`src/rtl/multi_phase_pulse_gen_if.sv`:
```
// Handshake/bus bundle for multi_phase_pulse_gen.
// Carries control inputs (start, abort, loop_en, hold_last, pulse_len and,
// when PHASE_GAP_EN is defined, gap_len) plus the registered phase outputs
// (ph, ch_idx, busy, done). master drives controls; slave is the generator.
interface multi_phase_pulse_gen_if #(
    parameter int NUM_CH = 3,
    parameter int CNT_W  = 16,
    parameter int IDX_W  = $clog2(NUM_CH)
);
    logic              start;
    logic              abort;
    logic              loop_en;
    logic              hold_last;
    logic [CNT_W-1:0]  pulse_len;
`ifdef PHASE_GAP_EN
    logic [CNT_W-1:0]  gap_len;
`endif
    logic [NUM_CH-1:0] ph;
    logic [IDX_W-1:0]  ch_idx;
    logic              busy;
    logic              done;

`ifdef PHASE_GAP_EN
    modport master (
        output start, abort, loop_en, hold_last, pulse_len, gap_len,
        input  ph, ch_idx, busy, done
    );
    modport slave (
        input  start, abort, loop_en, hold_last, pulse_len, gap_len,
        output ph, ch_idx, busy, done
    );
`else
    modport master (
        output start, abort, loop_en, hold_last, pulse_len,
        input  ph, ch_idx, busy, done
    );
    modport slave (
        input  start, abort, loop_en, hold_last, pulse_len,
        output ph, ch_idx, busy, done
    );
`endif
endinterface

```
`src/rtl/multi_phase_pulse_gen.sv`:
```
// N-channel sequential one-hot phase generator: one-shot, loop, hold-last.
// Ports: clk, rst (async active-low), bus (slave modport: start, abort,
// loop_en, hold_last, pulse_len[, gap_len] in; ph, ch_idx, busy, done out).
// Optional macro PHASE_GAP_EN adds gap_len and an inter-phase GAP state.
module multi_phase_pulse_gen #(
    parameter int NUM_CH     = 3,
    parameter int CNT_W      = 16,
    parameter int LOOP_START = 1,
    parameter int IDX_W      = $clog2(NUM_CH)
) (
    input  logic                   clk,
    input  logic                   rst,
    multi_phase_pulse_gen_if.slave bus
);

    typedef enum logic [1:0] {
        S_IDLE,
        S_PULSE,
`ifdef PHASE_GAP_EN
        S_GAP,
`endif
        S_HOLD
    } state_t;

    localparam logic [IDX_W-1:0] LAST_IDX = IDX_W'(NUM_CH - 1);
    localparam logic [IDX_W-1:0] LOOP_IDX = IDX_W'(LOOP_START);
    localparam logic [CNT_W-1:0] ONE_CNT  = CNT_W'(1);

    function automatic logic [NUM_CH-1:0] f_onehot(
        input logic [IDX_W-1:0] i
    );
        logic [NUM_CH-1:0] v;
        v = '0;
        v[i] = 1'b1;
        return v;
    endfunction

    state_t            r_state;
    logic [NUM_CH-1:0] r_ph;
    logic [IDX_W-1:0]  r_idx;
    logic [CNT_W-1:0]  r_cnt;
    logic              r_busy;
    logic              r_done;
    logic [CNT_W-1:0]  r_len;
    logic              r_loop;
    logic              r_hold;
`ifdef PHASE_GAP_EN
    logic [CNT_W-1:0]  r_gap;
    logic [CNT_W-1:0]  w_gap;
`endif

    state_t            w_state;
    logic [NUM_CH-1:0] w_ph;
    logic [IDX_W-1:0]  w_idx;
    logic [CNT_W-1:0]  w_cnt;
    logic              w_done;
    logic [CNT_W-1:0]  w_len;
    logic              w_loop;
    logic              w_hold;
    logic              w_adv;
    logic [IDX_W-1:0]  w_adv_idx;
    logic              w_last_cnt;

    assign w_last_cnt = (r_cnt == r_len - ONE_CNT);

    always_comb begin
        w_state   = r_state;
        w_ph      = r_ph;
        w_idx     = r_idx;
        w_cnt     = r_cnt;
        w_done    = 1'b0;
        w_len     = r_len;
        w_loop    = r_loop;
        w_hold    = r_hold;
`ifdef PHASE_GAP_EN
        w_gap     = r_gap;
`endif
        w_adv     = 1'b0;
        w_adv_idx = r_idx;

        unique case (r_state)
            S_IDLE: begin
                if (bus.start && !bus.abort) begin
                    w_len   = (bus.pulse_len == '0) ? ONE_CNT
                                                    : bus.pulse_len;
                    w_loop  = bus.loop_en;
                    w_hold  = bus.hold_last;
`ifdef PHASE_GAP_EN
                    w_gap   = bus.gap_len;
`endif
                    w_idx   = '0;
                    w_ph    = f_onehot('0);
                    w_cnt   = '0;
                    w_state = S_PULSE;
                end
            end
            S_PULSE: begin
                if (!w_last_cnt) begin
                    w_cnt = r_cnt + ONE_CNT;
                end else if (r_idx != LAST_IDX) begin
                    w_adv     = 1'b1;
                    w_adv_idx = r_idx + IDX_W'(1);
                end else if (r_hold) begin
                    w_state = S_HOLD;
                    w_cnt   = '0;
                end else if (r_loop) begin
                    w_adv     = 1'b1;
                    w_adv_idx = LOOP_IDX;
                    w_done    = 1'b1;
                end else begin
                    w_state = S_IDLE;
                    w_ph    = '0;
                    w_idx   = '0;
                    w_cnt   = '0;
                    w_done  = 1'b1;
                end
            end
`ifdef PHASE_GAP_EN
            S_GAP: begin
                if (r_cnt == r_gap - ONE_CNT) begin
                    w_state = S_PULSE;
                    w_ph    = f_onehot(r_idx);
                    w_cnt   = '0;
                end else begin
                    w_cnt = r_cnt + ONE_CNT;
                end
            end
`endif
            S_HOLD: begin
                if (bus.start) begin
                    w_adv     = 1'b1;
                    w_adv_idx = LOOP_IDX;
                    w_done    = 1'b1;
                end
            end
            default: begin
                w_state = S_IDLE;
                w_ph    = '0;
                w_idx   = '0;
                w_cnt   = '0;
            end
        endcase

        // Channel advance: a non-zero gap inserts a dark GAP period
        // with ch_idx already pointing at the upcoming channel.
        if (w_adv) begin
            w_idx = w_adv_idx;
            w_cnt = '0;
`ifdef PHASE_GAP_EN
            if (r_gap != '0) begin
                w_state = S_GAP;
                w_ph    = '0;
            end else begin
                w_state = S_PULSE;
                w_ph    = f_onehot(w_adv_idx);
            end
`else
            w_state = S_PULSE;
            w_ph    = f_onehot(w_adv_idx);
`endif
        end

        // Abort overrides every transition outside IDLE.
        if (bus.abort && r_state != S_IDLE) begin
            w_state = S_IDLE;
            w_ph    = '0;
            w_idx   = '0;
            w_cnt   = '0;
            w_done  = 1'b0;
        end
    end

    always_ff @(posedge clk or negedge rst) begin
        if (!rst) begin
            r_state <= S_IDLE;
            r_ph    <= '0;
            r_idx   <= '0;
            r_cnt   <= '0;
            r_busy  <= 1'b0;
            r_done  <= 1'b0;
            r_len   <= '0;
            r_loop  <= 1'b0;
            r_hold  <= 1'b0;
`ifdef PHASE_GAP_EN
            r_gap   <= '0;
`endif
        end else begin
            r_state <= w_state;
            r_ph    <= w_ph;
            r_idx   <= w_idx;
            r_cnt   <= w_cnt;
            r_busy  <= (w_state != S_IDLE);
            r_done  <= w_done;
            r_len   <= w_len;
            r_loop  <= w_loop;
            r_hold  <= w_hold;
`ifdef PHASE_GAP_EN
            r_gap   <= w_gap;
`endif
        end
    end

    assign bus.ph     = r_ph;
    assign bus.ch_idx = r_idx;
    assign bus.busy   = r_busy;
    assign bus.done   = r_done;

endmodule

```
`src/flat_wrapper.sv`:
```
// flat-port wrapper written by rule: the top's interface ports become plain ports
module multi_phase_pulse_gen_flat 
#(
    parameter int NUM_CH     = 3,
    parameter int CNT_W      = 16,
    parameter int LOOP_START = 1,
    parameter int IDX_W      = $clog2(NUM_CH)
)
  (clk, rst, bus_start, bus_abort, bus_loop_en, bus_hold_last, bus_pulse_len, bus_ph, bus_ch_idx, bus_busy, bus_done);
  multi_phase_pulse_gen_if #(.NUM_CH(NUM_CH), .CNT_W(CNT_W), .IDX_W(IDX_W)) bus_i ();
  input  logic clk;
  input  logic rst;
  input wire logic [$bits(bus_i.start)-1:0] bus_start;
  input wire logic [$bits(bus_i.abort)-1:0] bus_abort;
  input wire logic [$bits(bus_i.loop_en)-1:0] bus_loop_en;
  input wire logic [$bits(bus_i.hold_last)-1:0] bus_hold_last;
  input wire logic [$bits(bus_i.pulse_len)-1:0] bus_pulse_len;
  output wire logic [$bits(bus_i.ph)-1:0] bus_ph;
  output wire logic [$bits(bus_i.ch_idx)-1:0] bus_ch_idx;
  output wire logic [$bits(bus_i.busy)-1:0] bus_busy;
  output wire logic [$bits(bus_i.done)-1:0] bus_done;
  assign bus_i.start = bus_start;
  assign bus_i.abort = bus_abort;
  assign bus_i.loop_en = bus_loop_en;
  assign bus_i.hold_last = bus_hold_last;
  assign bus_i.pulse_len = bus_pulse_len;
  assign bus_ph = bus_i.ph;
  assign bus_ch_idx = bus_i.ch_idx;
  assign bus_busy = bus_i.busy;
  assign bus_done = bus_i.done;
  multi_phase_pulse_gen #(.NUM_CH(NUM_CH), .CNT_W(CNT_W), .LOOP_START(LOOP_START), .IDX_W(IDX_W)) u_core (.clk(clk), .rst(rst), .bus(bus_i));
endmodule
```
`config.mk`:
```
export PLATFORM = ihp-sg13g2
export DESIGN_NAME = multi_phase_pulse_gen_flat
export DESIGN_NICKNAME = d
export VERILOG_FILES = /design/src/rtl/multi_phase_pulse_gen_if.sv /design/src/rtl/multi_phase_pulse_gen.sv /design/src/flat_wrapper.sv
export SDC_FILE = /design/constraint.sdc
export NUM_CORES = 1
export LEC_CHECK = 0
export BUFFER_PORTS_ARGS = -buffer_cell sg13g2_buf_2
export CAP_MARGIN = 15
export CORE_MARGIN = 17
export CORE_UTILIZATION = 59
export CTS_CLUSTER_DIAMETER = 40
export CTS_CLUSTER_SIZE = 8
export DETAILED_ROUTE_END_ITERATION = 6
export GPL_ROUTABILITY_DRIVEN = 0
export GPL_TIMING_DRIVEN = 0
export PLACE_DENSITY = 0.88
export SLEW_MARGIN = 20
export SYNTH_ARGS = -nofsm -noshare
export SYNTH_HDL_FRONTEND = slang
export SYNTH_SLANG_ARGS = --single-unit
```
`constraint.sdc`:
```
create_clock -name clk -period 2.36 [get_ports clk]
set_input_delay 0.59 -clock clk [delete_from_list [all_inputs] [get_ports clk]]
set_output_delay 0.59 -clock clk [all_outputs]
set_load 0.02 [all_outputs]
```
`ihp-sg13g2_excerpts/config.mk`:
```
# Excerpt of ihp-sg13g2/config.mk
# A value set with ?= is a default, which the design's own settings replace.
export DONT_USE_CELLS += \
sg13g2_lgcp_1 \
sg13g2_sighold \
sg13g2_slgcp_1 \
sg13g2_dfrbp_2
export IO_PLACER_V ?= Metal2
export IO_PLACER_H ?= Metal3
export CORE_MARGIN ?= 17.5
export PLACE_DENSITY ?= 0.65
export MIN_ROUTING_LAYER    ?= Metal2
export MAX_ROUTING_LAYER    ?= Metal5
```
`ihp-sg13g2_excerpts/tech.lef`:
```
# Excerpt of ihp-sg13g2/lef/sg13g2_tech.lef
LAYER Metal1
  TYPE ROUTING ;
  DIRECTION HORIZONTAL ;
  PITCH 0.42 ;
  WIDTH 0.16 ;
END Metal1
LAYER Metal2
  TYPE ROUTING ;
  DIRECTION VERTICAL ;
  PITCH 0.48 ;
  WIDTH 0.20 ;
END Metal2
LAYER Metal3
  TYPE ROUTING ;
  DIRECTION HORIZONTAL ;
  PITCH 0.42 ;
  WIDTH 0.20 ;
END Metal3
LAYER Metal4
  TYPE ROUTING ;
  DIRECTION VERTICAL ;
  PITCH 0.48 ;
  WIDTH 0.20 ;
END Metal4
LAYER Metal5
  TYPE ROUTING ;
  DIRECTION HORIZONTAL ;
  PITCH 0.42 ;
  WIDTH 0.20 ;
END Metal5
# Excerpt of ihp-sg13g2/lef/sg13g2_stdcell.lef
SITE CoreSite
  CLASS CORE ;
  SIZE 0.48 BY 3.78 ;
END CoreSite
```
`ihp-sg13g2_excerpts/setRC.tcl`:
```
# Excerpt of ihp-sg13g2/setRC.tcl
# kohm/um and pF/um, for estimates until the routed wires are extracted.
set_layer_rc -layer Metal2 -resistance 2.53519E-03 -capacitance 1.69121E-04
set_layer_rc -layer Metal3 -resistance 1.54329E-03 -capacitance 1.82832E-04
set_layer_rc -layer Metal4 -resistance 6.31424E-04 -capacitance 1.66454E-04
set_layer_rc -layer Metal5 -resistance 6.84051E-04 -capacitance 8.57431E-05
set_wire_rc -signal -resistance 2.07259E-03 -capacitance 1.73072E-04
set_wire_rc -clock -resistance 2.48603E-03 -capacitance 1.44812E-04
```
`ihp-sg13g2_excerpts/cells.lib`:
```
/* Excerpt of the cell library that the flow read, with its values unchanged. It holds, for a
   selection of cell families, the type with the most instances after synthesis of run 1. It also
   covers part of the worst setup path after synthesis of run 1. Delay tables are given for some
   arcs of that path, cut to the rows and columns near its slews and loads. Of an arc's conditions,
   only those that set its delay on the path are kept. Everything else is left out. */
/* ihp-sg13g2/lib/sg13g2_stdcell_typ_1p20V_25C.lib */
library (sg13g2_stdcell_typ_1p20V_25C) {
  delay_model : table_lookup;
  capacitive_load_unit (1,pf);
  leakage_power_unit : "1pW";
  time_unit : "1ns";
  voltage_unit : "1V";
  input_threshold_pct_fall : 50;
  input_threshold_pct_rise : 50;
  nom_temperature : 25;
  nom_voltage : 1.2;
  output_threshold_pct_fall : 50;
  output_threshold_pct_rise : 50;
  slew_lower_threshold_pct_fall : 20;
  slew_lower_threshold_pct_rise : 20;
  slew_upper_threshold_pct_fall : 80;
  slew_upper_threshold_pct_rise : 80;
  operating_conditions (sg13g2_stdcell_typ_1p20V_25C) {
    process : 1;
    temperature : 25;
    voltage : 1.2;
  }
  lu_table_template (TIMING_DELAY_7x7ds1) {
    variable_1 : input_net_transition;
    variable_2 : total_output_net_capacitance;
  }
  cell (sg13g2_a21oi_1) {
    area : 9.072;
    cell_leakage_power : 114.477;
    pin (Y) {
      direction : "output";
      function : "!((A1*A2)+B1)";
      max_capacitance : 0.3;
    }
    pin (A1) {
      direction : "input";
      capacitance : 0.00301392;
      rise_capacitance : 0.00298592;
      fall_capacitance : 0.00304192;
    }
    pin (A2) {
      direction : "input";
      capacitance : 0.00304949;
      rise_capacitance : 0.00309582;
      fall_capacitance : 0.00300316;
    }
    pin (B1) {
      direction : "input";
      capacitance : 0.00287829;
      rise_capacitance : 0.0029488;
      fall_capacitance : 0.00280779;
    }
  }
  cell (sg13g2_a21oi_2) {
    area : 14.5152;
    pin (Y) {
      direction : "output";
      function : "!((A1*A2)+B1)";
      max_capacitance : 0.6;
      timing () {
        related_pin : "A1";
        timing_sense : negative_unate;
        timing_type : combinational;
        cell_rise (TIMING_DELAY_7x7ds1) {
          index_1 ("0.0186, 0.0966, 0.174");
          index_2 ("0.001, 0.0468");
          values ( \
            "0.0426892, 0.17852", \
            "0.0672979, 0.210893", \
            "0.0802396, 0.238021" \
          );
        }
      }
    }
    pin (A1) {
      direction : "input";
      capacitance : 0.00581304;
      rise_capacitance : 0.00575811;
      fall_capacitance : 0.00586796;
    }
    pin (A2) {
      direction : "input";
      capacitance : 0.00608028;
      rise_capacitance : 0.00617136;
      fall_capacitance : 0.0059892;
    }
    pin (B1) {
      direction : "input";
      capacitance : 0.00564011;
      rise_capacitance : 0.00578165;
      fall_capacitance : 0.00549856;
    }
  }
  cell (sg13g2_buf_4) {
    area : 14.5152;
    pin (X) {
      direction : "output";
      function : "A";
      max_capacitance : 1.2;
      timing () {
        related_pin : "A";
        timing_sense : positive_unate;
        timing_type : combinational;
        cell_rise (TIMING_DELAY_7x7ds1) {
          index_1 ("0.0186, 0.0966");
          index_2 ("0.001, 0.0936");
          values ( \
            "0.0708627, 0.146472", \
            "0.112562, 0.189354" \
          );
        }
      }
    }
    pin (A) {
      direction : "input";
      capacitance : 0.00370215;
      rise_capacitance : 0.0038592;
      fall_capacitance : 0.00354511;
    }
  }
  cell (sg13g2_dfrbpq_1) {
    area : 48.9888;
    cell_leakage_power : 510.516;
    pin (Q) {
      direction : "output";
      function : "IQ";
      max_capacitance : 0.3;
      timing () {
        related_pin : "CLK";
        timing_sense : non_unate;
        timing_type : rising_edge;
        cell_fall (TIMING_DELAY_7x7ds1) {
          index_1 ("0.0186, 0.0966, 0.174");
          index_2 ("0.001, 0.0234");
          values ( \
            "0.154285, 0.209118", \
            "0.191894, 0.246853", \
            "0.217177, 0.272107" \
          );
        }
      }
    }
    pin (CLK) {
      direction : "input";
      capacitance : 0.00276968;
      rise_capacitance : 0.00296935;
      fall_capacitance : 0.00253673;
    }
    pin (D) {
      direction : "input";
      capacitance : 0.00141962;
      rise_capacitance : 0.00140953;
      fall_capacitance : 0.00142972;
    }
    pin (RESET_B) {
      direction : "input";
      capacitance : 0.00508666;
      rise_capacitance : 0.00509659;
      fall_capacitance : 0.00507838;
    }
    ff (IQ,IQN) {
      clear : "RESET_B'";
      clocked_on : "CLK";
      next_state : "D";
    }
  }
  cell (sg13g2_mux2_1) {
    area : 18.144;
    cell_leakage_power : 246.339;
    pin (X) {
      direction : "output";
      function : "(!S*A0)+(S*A1)";
      max_capacitance : 0.3;
      timing () {
        related_pin : "S";
        timing_sense : negative_unate;
        timing_type : combinational;
        when : "(A0 * !A1)";
        cell_fall (TIMING_DELAY_7x7ds1) {
          index_1 ("0.174, 0.3294");
          index_2 ("0.001, 0.0234");
          values ( \
            "0.193266, 0.259153", \
            "0.223782, 0.289763" \
          );
        }
      }
    }
    pin (A0) {
      direction : "input";
      capacitance : 0.00278055;
      rise_capacitance : 0.00282301;
      fall_capacitance : 0.00273808;
    }
    pin (A1) {
      direction : "input";
      capacitance : 0.00288461;
      rise_capacitance : 0.0029269;
      fall_capacitance : 0.00284232;
    }
    pin (S) {
      direction : "input";
      capacitance : 0.00505031;
      rise_capacitance : 0.00509659;
      fall_capacitance : 0.00500403;
    }
  }
  cell (sg13g2_nor2_2) {
    area : 10.8864;
    pin (Y) {
      direction : "output";
      function : "!(A+B)";
      max_capacitance : 0.3;
      timing () {
        related_pin : "A";
        timing_sense : negative_unate;
        timing_type : combinational;
        cell_fall (TIMING_DELAY_7x7ds1) {
          index_1 ("0.174, 0.3294");
          index_2 ("0.001, 0.0234");
          values ( \
            "0.0630889, 0.119788", \
            "0.0821447, 0.160538" \
          );
        }
      }
    }
    pin (A) {
      direction : "input";
      capacitance : 0.00580332;
      rise_capacitance : 0.0057576;
      fall_capacitance : 0.00584904;
    }
    pin (B) {
      direction : "input";
      capacitance : 0.00560432;
      rise_capacitance : 0.00575112;
      fall_capacitance : 0.00545751;
    }
  }
  cell (sg13g2_o21ai_1) {
    area : 9.072;
    pin (Y) {
      direction : "output";
      function : "!((A1+A2)*B1)";
      max_capacitance : 0.3;
      timing () {
        related_pin : "B1";
        timing_sense : negative_unate;
        timing_type : combinational;
        when : "(!A1 * A2)";
        cell_rise (TIMING_DELAY_7x7ds1) {
          index_1 ("0.0186, 0.0966");
          index_2 ("0.001, 0.0234, 0.039");
          values ( \
            "0.0262113, 0.103863, 0.156151", \
            "0.049992, 0.147256, 0.200681" \
          );
        }
      }
    }
    pin (A1) {
      direction : "input";
      capacitance : 0.00337155;
      rise_capacitance : 0.00346418;
      fall_capacitance : 0.00327892;
    }
    pin (A2) {
      direction : "input";
      capacitance : 0.0033406;
      rise_capacitance : 0.00352754;
      fall_capacitance : 0.00315366;
    }
    pin (B1) {
      direction : "input";
      capacitance : 0.00320963;
      rise_capacitance : 0.00329962;
      fall_capacitance : 0.00311964;
    }
  }
  cell (sg13g2_or4_1) {
    area : 14.5152;
    pin (X) {
      direction : "output";
      function : "(A+B+C+D)";
      max_capacitance : 0.3;
      timing () {
        related_pin : "A";
        timing_sense : positive_unate;
        timing_type : combinational;
        cell_fall (TIMING_DELAY_7x7ds1) {
          index_1 ("0.0186, 0.0966, 0.174");
          index_2 ("0.001, 0.0234");
          values ( \
            "0.186325, 0.273292", \
            "0.21251, 0.299456", \
            "0.231399, 0.318971" \
          );
        }
      }
    }
    pin (A) {
      direction : "input";
      capacitance : 0.00258785;
      rise_capacitance : 0.00260102;
      fall_capacitance : 0.00257468;
    }
    pin (B) {
      direction : "input";
      capacitance : 0.00249715;
      rise_capacitance : 0.00253225;
      fall_capacitance : 0.00246206;
    }
    pin (C) {
      direction : "input";
      capacitance : 0.00246439;
      rise_capacitance : 0.00251537;
      fall_capacitance : 0.00241342;
    }
    pin (D) {
      direction : "input";
      capacitance : 0.00238229;
      rise_capacitance : 0.00248657;
      fall_capacitance : 0.00227801;
    }
  }
}
```
# ---- Use of the excerpt's cells after synthesis of run 1
# lib_cell n total_area_um2
set synth_cell_usage {}
lappend synth_cell_usage {dfrbpq_1 41 2008.5}
lappend synth_cell_usage {mux2_1 25 453.6}
lappend synth_cell_usage {a21oi_1 24 217.7}
lappend synth_cell_usage {o21ai_1 21 190.5}
lappend synth_cell_usage {or4_1 4 58.1}
lappend synth_cell_usage {buf_4 2 29.0}
lappend synth_cell_usage {a21oi_2 1 14.5}
lappend synth_cell_usage {nor2_2 1 10.9}
lappend synth_cell_usage {{types not in the excerpt (25)} 198 1888.6}
lappend synth_cell_usage {{all cells} 317 4871.5}

# ---- Worst setup path after synthesis of run 1, arc by arc
# Ideal clock, no wire load.
dict set report synth_launch {
  kind {register to register}
  launch_clk_at_ns 0.0000
}
# lib_cell arc edge_in_out in_slew_ns fanout output_load_pF arc_delay_ns out_arrival_ns
set synth_arcs {}
lappend synth_arcs {dfrbpq_1 {CLK -> Q} {rise -> fall} 0.0000 8 0.0230 0.1991 0.1991}
lappend synth_arcs {or4_1 {A -> X} {fall -> fall} 0.0776 5 0.0202 0.2808 0.4799}
lappend synth_arcs {nor4_2 {B -> Y} {fall -> rise} 0.0970 4 0.0182 0.2357 0.7156}
lappend synth_arcs {mux2_1 {S -> X} {rise -> fall} 0.2161 1 0.0030 0.2073 0.9228}
lappend synth_arcs {a221oi_1 {A2 -> Y} {fall -> rise} 0.0354 2 0.0087 0.1941 1.1169}
lappend synth_arcs {nor2_2 {A -> Y} {rise -> fall} 0.1776 5 0.0171 0.1046 1.2215}
lappend synth_arcs {a21oi_2 {A1 -> Y} {fall -> rise} 0.0696 2 0.0065 0.0758 1.2973}
lappend synth_arcs {buf_4 {A -> X} {rise -> rise} 0.0560 10 0.0307 0.1153 1.4126}
lappend synth_arcs {buf_4 {A -> X} {rise -> rise} 0.0486 10 0.0313 0.1117 1.5244}
lappend synth_arcs {nand3_1 {C -> Y} {rise -> fall} 0.0488 1 0.0031 0.0801 1.6045}
lappend synth_arcs {o21ai_1 {B1 -> Y} {fall -> rise} 0.0569 1 0.0014 0.0395 1.6440}
dict set report synth_path_end {
  arrival_time_ns 1.6440
  required_ns 2.2320
  slack_ns 0.5880
}

==> flow_summary.toml, run 1 <==
[global_route]
grtUsagemetal4_pct = 0.550
use_metal3_pct = 12.5
grt.overflow.total = 0
use_metal2_pct = 23.4
grt_pass1_wl_um = 15600
grt-busiest-layer = "Metal2"
antenna_found_initial = 0
grt_pass1_vias = 2544
grt_max_degree = 9
grt.total_usage_pct = 8.75

[cells_and_area]
final_cells = 381
drive_gt1_share_pct = 13.1
antenna_cells = 0
fillCellCount = 356
area_growth_pct = 12.3
nNetsFinal = 398

[detailed_routing]
metal2Wirelength_um = 5050
drtIter0Drc = 197
drc = 0
ant_nets = 0
wl_metal3_um = 3950
route.detailed.wl_per_inst_um = 25.1
viasPerCell = 6.66
num_vias = 2537
routed_wl_um = 9550
metal4_length_um = 547
dr.pass1.iters = 4

[synthesis]
seq_area_frac_synth_pct = 41.2
synth.distinct_cells = 33
avgSynthCellArea_um2 = 15.4
yosys.area.top_type = "dfrbpq_1"
syn_area_um2 = 4870
yosys.area.top_type_share_pct = 41.2
synth.area.top_cells = "dfrbpq_1, mux2_1, a21oi_1, o21ai_1, nand2_1"
synth_nets = 339
yosys_register_bits = 41
yosysWarnings = 1
synthCells = 317

[power]
p_int_w = 0.00143
power_frac_seq_pct = 61.0
swShare_pct = 25.1
ir_worst_vdd_mv = 3.66
power.clock.fraction_pct = 16.7
p_sw_w = 0.000479
p_per_area_nw_per_um2 = 349
pwr-share-comb_pct = 22.3
p_leak_nw = 181

[critical_path]
r2r-end = "u_core.r_cnt[1]$_DFFE_PN0P_"
crit_type = "reg -> reg"
rr_worst_depth = 13
r2r-start = "u_core.r_len[1]$_DFFE_PN0P_"
startpoint = "u_core.r_len[1]$_DFFE_PN0P_"
critPathMaxFanout = 8
start_kind = "flip-flop"
r2r_slack_ns = 0.15
cp-end-kind = "flip-flop"
worstPathRequired_ns = 2.46
cp_data_arrival_time_ns = 2.31

[clock_network]
clockBufferDepth = 2
clk_latency_ns = 0.23
cts_tree = "built"
clk_pin_slew_worst_paths_ns = 0.05
ctsRootBufferMaster = "buf_4"
cts_max_level = 3
numCtsBuffers = 9
cts.sinks = 41

[sta]
finalMaxSlewViolations = 0
setup_viol = 0
max_freq_mhz = 452
period_share_pct = 93.8
finalWorstSetupSlack_ns = 0.146
hold_violations = 0
skew_ns = 0.00860
worstMarginPinSlew_ns = 0.386
fanout_violations = 0
min_period_ns = 2.21
grt_setup_unrepaired = "no"
slew_headroom_pct = 84.6

[floorplanning]
fp.dieW_um = 125
die_h_um = 125
start_util_pct = 62.1
die-area_um2 = 15600
rows = 23
tapCellCount = 0
ioPinCount = 29
core_area_um2 = 7850

[place]
numPlacedInstances = 361
portBuffers = 27
pre_cts_ws_ns = -0.0992
dp_hpwl_um = 7500

[outcome]
status = "finished, final reports clean"

[hold_path]
hold_end = "u_core.bus.ph[0]$_DFFE_PN0P_"
hold_path_startpoint = "u_core.bus.ph[0]$_DFFE_PN0P_"
min_path_cells = 2
hp-class = "reg -> reg"

[run]
drv_cap = 0
state kept, by name, indices dropped and copies added (netlist names):
| name | count |
|---|---|
| u_core.r_hold | 1 |
| u_core.r_state | 2 |
| u_core.r_loop | 1 |
| u_core.bus.busy | 1 |
| u_core.bus.done | 1 |
| u_core.bus.ch_idx | 2 |
| u_core.r_cnt | 16 |
| u_core.bus.ph | 1 |
| u_core.r_len | 16 |
per-stage QoR:
stage                     area (µm²)  setup TNS (ns)  util [%]  hold slack, ns  total power, W
final                           5470               0      69.7           0.337         0.00191
after global routing            5470               0      69.7           0.366         0.00200
after CTS                       5430               0      69.2           0.338         0.00190
after detailed placement        5240          -0.495      66.8           0.326         0.00158
after global placement          5120               0      65.2           0.314         0.00154
after floorplan                 4870               0         -           0.294         0.00145
layout by cell type (no fill, tap or decap), drive strengths merged:
cell    synthesis  final
a21oi          25     25
nand2          23     23
nand3b          3      3
a21o            4      4
inv            18     25
nor4           15     15
or3             1      1
nand2b         14     14
and4            8      8
and2           11     11
nor3            7      7
or4             4      4
buf            13     70
dfrbpq         41     41
a22oi           5      5
nand3          11     11
and3            3      3
xor2            3      3
o21ai          21     21
a221oi          3      3
mux2           25     25
or2             6      6
nand4           8      8
nor2           17     17
xnor2          11     11
nor2b          17     17
worst max-delay path, cell delays in order (launching register included):
cell and delay, ns:
dfrbpq_1 0.26, or4_1 0.29, nor4_2 0.19, mux2_1 0.20, a221oi_1 0.14, buf_2 0.12, nor2_2 0.07, a21oi_2 0.08
buf_4 0.11, buf_1 0.18, buf_4 0.16, buf_2 0.13, nand3_1 0.10, o21ai_1 0.05
layout make-up:
cell class	instances	area [µm²]	area share [%]
Multi-Input combinational cell	245	2680	49.0
Sequential cell	41	2010	36.7
Timing Repair Buffer	48	401	7.33
Clock buffer	9	131	2.39
Buffer	13	112	2.06
Inverter	18	98.0	1.79
Clock inverter	7	38.1	0.697
worst max-delay path by stage:
stage / end / slack, ns / cells past startpoint
finish: u_core.r_cnt[1]$_DFFE_PN0P_ / 0.15 / 13
global route: u_core.r_cnt[1]$_DFFE_PN0P_ / 0.004 / 13
CTS: u_core.r_cnt[1]$_DFFE_PN0P_ / 0.04 / 12
detailed placement: u_core.r_cnt[1]$_DFFE_PN0P_ / -0.1 / 12
global placement: u_core.r_cnt[1]$_DFFE_PN0P_ / 0.32 / 10
floorplan: u_core.r_cnt[1]$_DFFE_PN0P_ / 0.59 / 10
cell usage after synthesis (all sizes together):
library cell	count
or3	1
nor2b	17
buf	13
nand3b	3
o21ai	21
xor2	3
nand4	8
and4	8
inv	18
a21o	4
a22oi	5
or2	6
dfrbpq	41
nand2	23
and3	3
mux2	25
nor2	17
xnor2	11
a221oi	3
nor3	7
or4	4
nand3	11
nand2b	14
a21oi	25
and2	11
nor4	15
kinds of logic after synthesis:
family / count (synthesis) / synth area share, %
simple gates: 148 / 29.2
compound gates: 58 / 11.7
flops: 41 / 41.2
buf+inv: 31 / 4.32
mux: 25 / 9.31
xor+xnor: 14 / 4.17
timing repair:
item | in CTS | in global routing
gates resized for setup | 1 | 3
cloned | 0 | 0
hold buffers | 0 | 0
pin swaps | 2 | 2
setup buffers | 1 | 3
setup endpoints to repair | 8 | 8
per-layer routing:
layer	vias to the layer above	part of all wire, %
Metal3	108	41
Metal5	-	0
Metal4	0	5.7
Metal1	1281	-
Metal2	1148	53
power by group through the flow:
stage          logic [W]  clock network, W  registers [W]
4_1_cts         0.000411          0.000324        0.00116
2_1_floorplan   0.000304                 0        0.00115
5_1_grt         0.000467          0.000354        0.00118
3_5_place_dp    0.000409                 0        0.00117
3_3_place_gp    0.000373                 0        0.00117
6_report        0.000426          0.000318        0.00117
Note: power is estimated with default switching activity, not from simulation.
==> inputs of run 2 (changes only) <==
--- a/config.mk
+++ b/config.mk
@@ -13,7 +13,6 @@
 export CTS_CLUSTER_SIZE = 8
 export DETAILED_ROUTE_END_ITERATION = 6
 export GPL_ROUTABILITY_DRIVEN = 0
-export GPL_TIMING_DRIVEN = 0
 export PLACE_DENSITY = 0.88
 export SLEW_MARGIN = 20
 export SYNTH_ARGS = -nofsm -noshare
==> run 2 against run 1 <==
Net effect: fmax is 3.7% higher; core utilization is 1.5 points lower; largest power group unchanged; sequential cell count stayed put; via count is 4.5% lower; design area is 2.2% lower; global-route usage is 0.56 points lower.
==> flow_summary.toml, run 2 (same netlist as run 1, synthesis figures left out) <==
[outcome]
status = "finished, final reports clean"

[clock_network]
cts_max_level = 3
clk_pin_slew_worst_paths_ns = 0.05
cts_tree = "built"
ctsRootBufferMaster = "buf_4"
cts_setup_buffers = 0
cts_resized = 0
clockBufferDepth = 2
cts_hold_buf = 0
cts.sinks = 41
numCtsBuffers = 9
clk_latency_ns = 0.23

[detailed_routing]
drtIter0Drc = 200
viasPerCell = 6.53
routed_wl_um = 8800
ant_nets = 0
drc = 0
dr.pass1.iters = 4
num_vias = 2423
route.detailed.wl_per_inst_um = 23.7

[cells_and_area]
final_cells = 371
area_growth_pct = 9.83
fillCellCount = 360
final_common_cell = "dfrbpq_1"
final-seq-area_um2 = 2010
multi_input_area_um2 = 2650
final_cell_mix = "dfrbpq_1, buf_2, mux2_1, inv_1, a21oi_1"
antenna_cells = 0
nNetsFinal = 388
largestRegisters = "u_core.r_cnt: 16 flops, u_core.r_len: 16 flops"
drive_gt1_share_pct = 11.6
design_area_um2 = 5350

[sta]
setup_viol = 0
slew_headroom_pct = 89.4
worstMarginPinSlew_ns = 0.266
fanout_violations = 0
hold_violations = 0
finalMaxSlewViolations = 0
skew_ns = 0.00319
max_freq_mhz = 469
period_share_pct = 90.4
grt_setup_unrepaired = "no"
min_period_ns = 2.13
setup_tns_ns = 0

[global_route]
grt.overflow.total = 0
grt_pass1_wl_um = 14400
antenna_found_initial = 0
grt_max_degree = 9
grt_pass1_vias = 2345
grt.total_usage_pct = 8.18

[floorplanning]
core_area_um2 = 7850
rows = 23
die-area_um2 = 15600
die_h_um = 125
fp.dieW_um = 125
start_util_pct = 62.1
tapCellCount = 0
ioPinCount = 29

[critical_path]
rr_worst_depth = 10
critPathMaxFanout = 8
r2r_slack_ns = 0.23
r2r-end = "u_core.r_cnt[11]$_DFFE_PN0P_"
r2r-start = "u_core.r_len[1]$_DFFE_PN0P_"
worstPathRequired_ns = 2.47
start_kind = "flip-flop"
cp_data_arrival_time_ns = 2.24
cp-end-kind = "flip-flop"
crit_type = "reg -> reg"
crit_path_end = "u_core.r_cnt[11]$_DFFE_PN0P_"
startpoint = "u_core.r_len[1]$_DFFE_PN0P_"

[power]
ir_worst_vdd_mv = 3.26
p_leak_nw = 187
p_per_area_nw_per_um2 = 351

[place]
placed_area_um2 = 5180
numPlacedInstances = 355
portBuffers = 28
dp_hpwl_um = 6870

[run]
drv_cap = 0

[hold_path]
hp-class = "reg -> reg"
run 2: cell count changes in the layout (fill, tap and decap cells not counted), moves of 2 or more:
cell / previous run / this run
buf_1: 28 / 22
buf_2: 31 / 29
buf_4: 11 / 9
nor4_1: 12 / 14
nor4_2: 3 / 1
run 2: worst min-delay path by stage:
stage / start / to / slack, ns / depth (start not counted)
finish: u_core.r_len[12]$_DFFE_PN0P_ / u_core.r_len[12]$_DFFE_PN0P_ / 0.33 / 1
global route: u_core.r_len[12]$_DFFE_PN0P_ / u_core.r_len[12]$_DFFE_PN0P_ / 0.35 / 1
CTS: u_core.r_len[12]$_DFFE_PN0P_ / u_core.r_len[12]$_DFFE_PN0P_ / 0.33 / 1
detailed placement: u_core.r_len[12]$_DFFE_PN0P_ / u_core.r_len[12]$_DFFE_PN0P_ / 0.32 / 1
global placement: u_core.bus.ph[0]$_DFFE_PN0P_ / u_core.bus.ph[0]$_DFFE_PN0P_ / 0.32 / 2
floorplan: u_core.r_cnt[6]$_DFFE_PN0P_ / u_core.r_cnt[6]$_DFFE_PN0P_ / 0.29 / 2
run 2: stage by stage:
stage / power [W] / util (%) / worst slack (ns) / hold slack [ns]
after floorplan: 0.00145 / - / 0.588 / 0.294
after global placement: 0.00154 / 66.1 / 0.391 / 0.315
after detailed placement: 0.00156 / 66.1 / 0.268 / 0.320
after CTS: 0.00188 / 68.2 / 0.250 / 0.332
after global routing: 0.00197 / 68.2 / 0.0549 / 0.345
final: 0.00188 / 68.2 / 0.226 / 0.330
run 2: final cells by class:
type / instances / area share, %
timing repair buffer: 51 / 7.90
clock inverter: 7 / 0.712
inverter: 18 / 1.83
clock buffer: 9 / 2.44
sequential: 41 / 37.5
multi-input combinational: 245 / 49.6
run 2: critical path: stages (launching register included):
cell and delay, ns:
dfrbpq_1 0.25, or4_1 0.32, nor4_2 0.27, mux2_1 0.22, a221oi_1 0.22, nor2_2 0.12, a21oi_2 0.16, buf_1 0.18
buf_1 0.12, a21oi_1 0.07, o21ai_1 0.08
run 2: metal layers:
layer | global-route usage, % | vias to the layer above | wire length [µm]
Metal1 | - | 1260 | -
Metal3 | 11.0 | 59 | 3520
Metal2 | 23.2 | 1104 | 4970
Metal5 | 0 | - | 0
Metal4 | 0.153 | 0 | 308
run 2: report_power, final:
| part | total [W] | internal, W | switching (W) |
|---|---|---|---|
| registers | 0.00117 | 0.00107 | 0.0000936 |
| clock network | 0.000319 | 0.000149 | 0.000170 |
| logic | 0.000393 | 0.000195 | 0.000198 |
| total | 0.00188 | 0.00142 | 0.000462 |
==> inputs of run 3 (changes only) <==
--- a/config.mk
+++ b/config.mk
@@ -5,15 +5,15 @@
 export SDC_FILE = /design/constraint.sdc
 export NUM_CORES = 1
 export LEC_CHECK = 0
+export ABC_AREA = 1
 export BUFFER_PORTS_ARGS = -buffer_cell sg13g2_buf_2
 export CAP_MARGIN = 15
 export CORE_MARGIN = 17
 export CORE_UTILIZATION = 59
 export CTS_CLUSTER_DIAMETER = 40
-export CTS_CLUSTER_SIZE = 8
 export DETAILED_ROUTE_END_ITERATION = 6
 export GPL_ROUTABILITY_DRIVEN = 0
-export PLACE_DENSITY = 0.88
+export PLACE_DENSITY = 0.89
 export SLEW_MARGIN = 20
 export SYNTH_ARGS = -nofsm -noshare
 export SYNTH_HDL_FRONTEND = slang
==> constraint.sdc (replaced) <==
create_clock -name clk -period 2.35 [get_ports clk]
set_input_delay 0.5875 -clock clk [delete_from_list [all_inputs] [get_ports clk]]
set_output_delay 0.5875 -clock clk [all_outputs]
set_load 0.02 [all_outputs]
==> run 3 against run 2 <==
Net effect: die area is 5.1% lower; combinational power is 53% higher; cell count is 8.1% higher; total power is 16% higher; highest routed layer unchanged.
==> flow_summary.toml, run 3 <==
[outcome]
status = "finished, final reports clean"

[global_route]
grt_max_degree = 9
grt_pass1_vias = 2256
grt.total_usage_pct = 7.54
grt.overflow.total = 0
grt_pass1_wl_um = 12500
antenna_found_initial = 0

[sta]
setup_tns_ns = 0
setup_viol = 0
period_share_pct = 94.5
max_freq_mhz = 450
hold_violations = 0
worstMarginPinSlew_ns = 0.266
min_period_ns = 2.22
slew_headroom_pct = 89.4
grt_setup_unrepaired = "yes"
fanout_violations = 0
skew_ns = 0.00921
finalMaxSlewViolations = 0

[floorplanning]
rows = 22
core_area_um2 = 7260
die-area_um2 = 14800
tapCellCount = 0
die_h_um = 122
fp.dieW_um = 122
start_util_pct = 62.4
ioPinCount = 29

[critical_path]
r2r-start = "u_core.r_len[1]$_DFFE_PN0P_"
max_stage_delay_ns = 0.21
slowest_stage = "dfrbpq_2"
cp-end-kind = "flip-flop"
start_kind = "flip-flop"
startpoint = "u_core.r_len[1]$_DFFE_PN0P_"
r2r-end = "u_core.r_cnt[4]$_DFFE_PN0P_"
worstPathRequired_ns = 2.43
rr_worst_depth = 18
crit_family = "simple AND/OR/NAND/NOR gates"
r2r_slack_ns = 0.13
cp_data_arrival_time_ns = 2.31
path_buf_inv = 4
worstPathCellList = "nor2_2 -> nand4_1 -> nor3_2 -> nand4_1 -> buf_4 -> nor3_2 -> nand4_1 -> buf_1 -> nand3_1 -> nand3_1 -> nor2_2 -> nand3_1 -> nand2_2 -> inv_2 -> nand2_2 -> buf_8 -> nand2_1 -> a21oi_1"
path_depth = 18
crit_type = "reg -> reg"
critPathMaxFanout = 8

[place]
numPlacedInstances = 378
dp_hpwl_um = 6040
portBuffers = 28

[detailed_routing]
dr.pass1.iters = 4
ant_nets = 0
routed_wl_um = 7660
drc = 0
route.detailed.wl_per_inst_um = 19.1
viasPerCell = 5.77
num_vias = 2313
drtIter0Drc = 155

[synthesis]
yosys_register_bits = 41
avgSynthCellArea_um2 = 13.1
synth.distinct_cells = 24
synth_nets = 368
synth.area.top_cells = "dfrbpq_1, nand2_1, nor2_1, inv_1, a21oi_1"
seq_area_frac_synth_pct = 44.3
synthCells = 346
synth_top_flop_cell = "dfrbpq_1"
yosys.area.top_type_share_pct = 44.3
syn_area_um2 = 4530
yosys-top-cells-count = "nand2_1, inv_1, nor2_1"
yosysMostFrequentCell = "nand2_1"
yosys.area.top_type = "dfrbpq_1"
yosysWarnings = 1

[clock_network]
cts_max_level = 3
clk_latency_ns = 0.22
numCtsBuffers = 9
cts.sinks = 41
clk_pin_slew_worst_paths_ns = 0.04
cts_tree = "built"
cts_hold_buf = 0
ctsRootBufferMaster = "buf_4"
clockBufferDepth = 2

[run]
drv_cap = 0

[hold_path]
hold_path_startpoint = "u_core.r_cnt[5]$_DFFE_PN0P_"
hp-class = "reg -> reg"
hold_end = "u_core.r_cnt[5]$_DFFE_PN0P_"
min_path_cells = 2

[power]
p_per_area_nw_per_um2 = 431
ir_worst_vdd_mv = 4.66
p_leak_nw = 166

[cells_and_area]
fillCellCount = 333
antenna_cells = 0
largestRegisters = "u_core.r_cnt: 16 flops, u_core.r_len: 16 flops"
nNetsFinal = 418
drive_gt1_share_pct = 14.2
final_cell_mix = "nand2_1, inv_1, nor2_1"
area_growth_pct = 11.9
final_common_cell = "nand2_1"
final_cells = 401
==> run 3: cell count changes in the layout (fill, tap and decap cells not counted), sizes merged, moves of 5 or more <==
cell and delta:
and2 -10, nor4 -12, nand2 +59, nor2 +28, nand2b -10, nand3 +16, inv +34, o21ai -6
mux2 -21, and4 -8, buf -5, or2 -6, nor2b -10, a21oi +5
==> run 3: area by class of cell <==
cell class | count | area, µm² | area share, %
multi-input cells | 246 | 2190 | 43.1
flip-flops and latches | 41 | 2010 | 39.7
repair buffers | 46 | 410 | 8.09
inverters | 52 | 292 | 5.76
clock buffers | 9 | 131 | 2.58
clock inverters | 7 | 38.1 | 0.751
==> run 3: how the worst max path moves through the flow <==
stage	endpoint	slack [ns]
finish	u_core.r_cnt[4]$_DFFE_PN0P_	0.13
global route	u_core.r_cnt[2]$_DFFE_PN0P_	-0.06
CTS	u_core.r_cnt[2]$_DFFE_PN0P_	0.06
detailed placement	u_core.r_cnt[1]$_DFFE_PN0P_	0.003
global placement	u_core.r_cnt[7]$_DFFE_PN0P_	0.20
floorplan	u_core.r_cnt[7]$_DFFE_PN0P_	0.39
==> run 3: stage by stage <==
| step | util (%) | setup slack [ns] | instance area (µm²) | hold WS [ns] | power [W] |
|---|---|---|---|---|---|
| finish | 69.8 | 0.129 | 5070 | 0.290 | 0.00218 |
| CTS | 68.6 | 0.0649 | 4990 | 0.292 | 0.00216 |
| floorplan | - | 0.394 | 4530 | 0.266 | 0.00172 |
| global placement | 66.1 | 0.199 | 4800 | 0.287 | 0.00183 |
| global route | 69.8 | -0.0612 | 5070 | 0.314 | 0.00232 |
| detailed placement | 66.1 | 0.00268 | 4800 | 0.280 | 0.00186 |
==> run 3: timing repair <==
action | 4_1_cts | 5_1_grt
endpoints found under the setup margin | 5 | 21
setup buffers | 1 | 6
gates resized for setup | 0 | 10
pin swaps | 1 | 3
==> run 3: power breakdown <==
part | switching (W) | total, W | internal, W
Clock | 0.000149 | 0.000298 | 0.000149
Combinational | 0.000359 | 0.000603 | 0.000245
Sequential | 0.0000877 | 0.00128 | 0.00119
==> run 3: cell families after synthesis <==
logic type | after synthesis | synth area share, %
and+or+nand+nor | 183 | 32.9
buffers and inverters | 59 | 7.81
AOI/OAI and AO/OA | 47 | 9.49
DFF | 41 | 44.3
xor gates and xnor gates | 12 | 3.84
muxes | 4 | 1.60
==> run 3: metal layers <==
layer,GRT usage [%],routed length (µm),up-vias
Metal4,0,384,0
Metal3,12.2,3460,82
Metal2,18.7,3820,994
Metal5,0,0,-
Metal1,-,-,1237
==> run 3: worst reg2reg max path, stage by stage (launching register included) <==
cell and delay (ns):
dfrbpq_2 0.21, nor2_2 0.09, nand4_1 0.16, nor3_2 0.16
nand4_1 0.13, buf_4 0.12, nor3_2 0.08, nand4_1 0.16
buf_1 0.12, nand3_1 0.07, nand3_1 0.11, nor2_2 0.08
nand3_1 0.11, nand2_2 0.07, inv_2 0.05, nand2_2 0.10
buf_8 0.11, nand2_1 0.07, a21oi_1 0.10
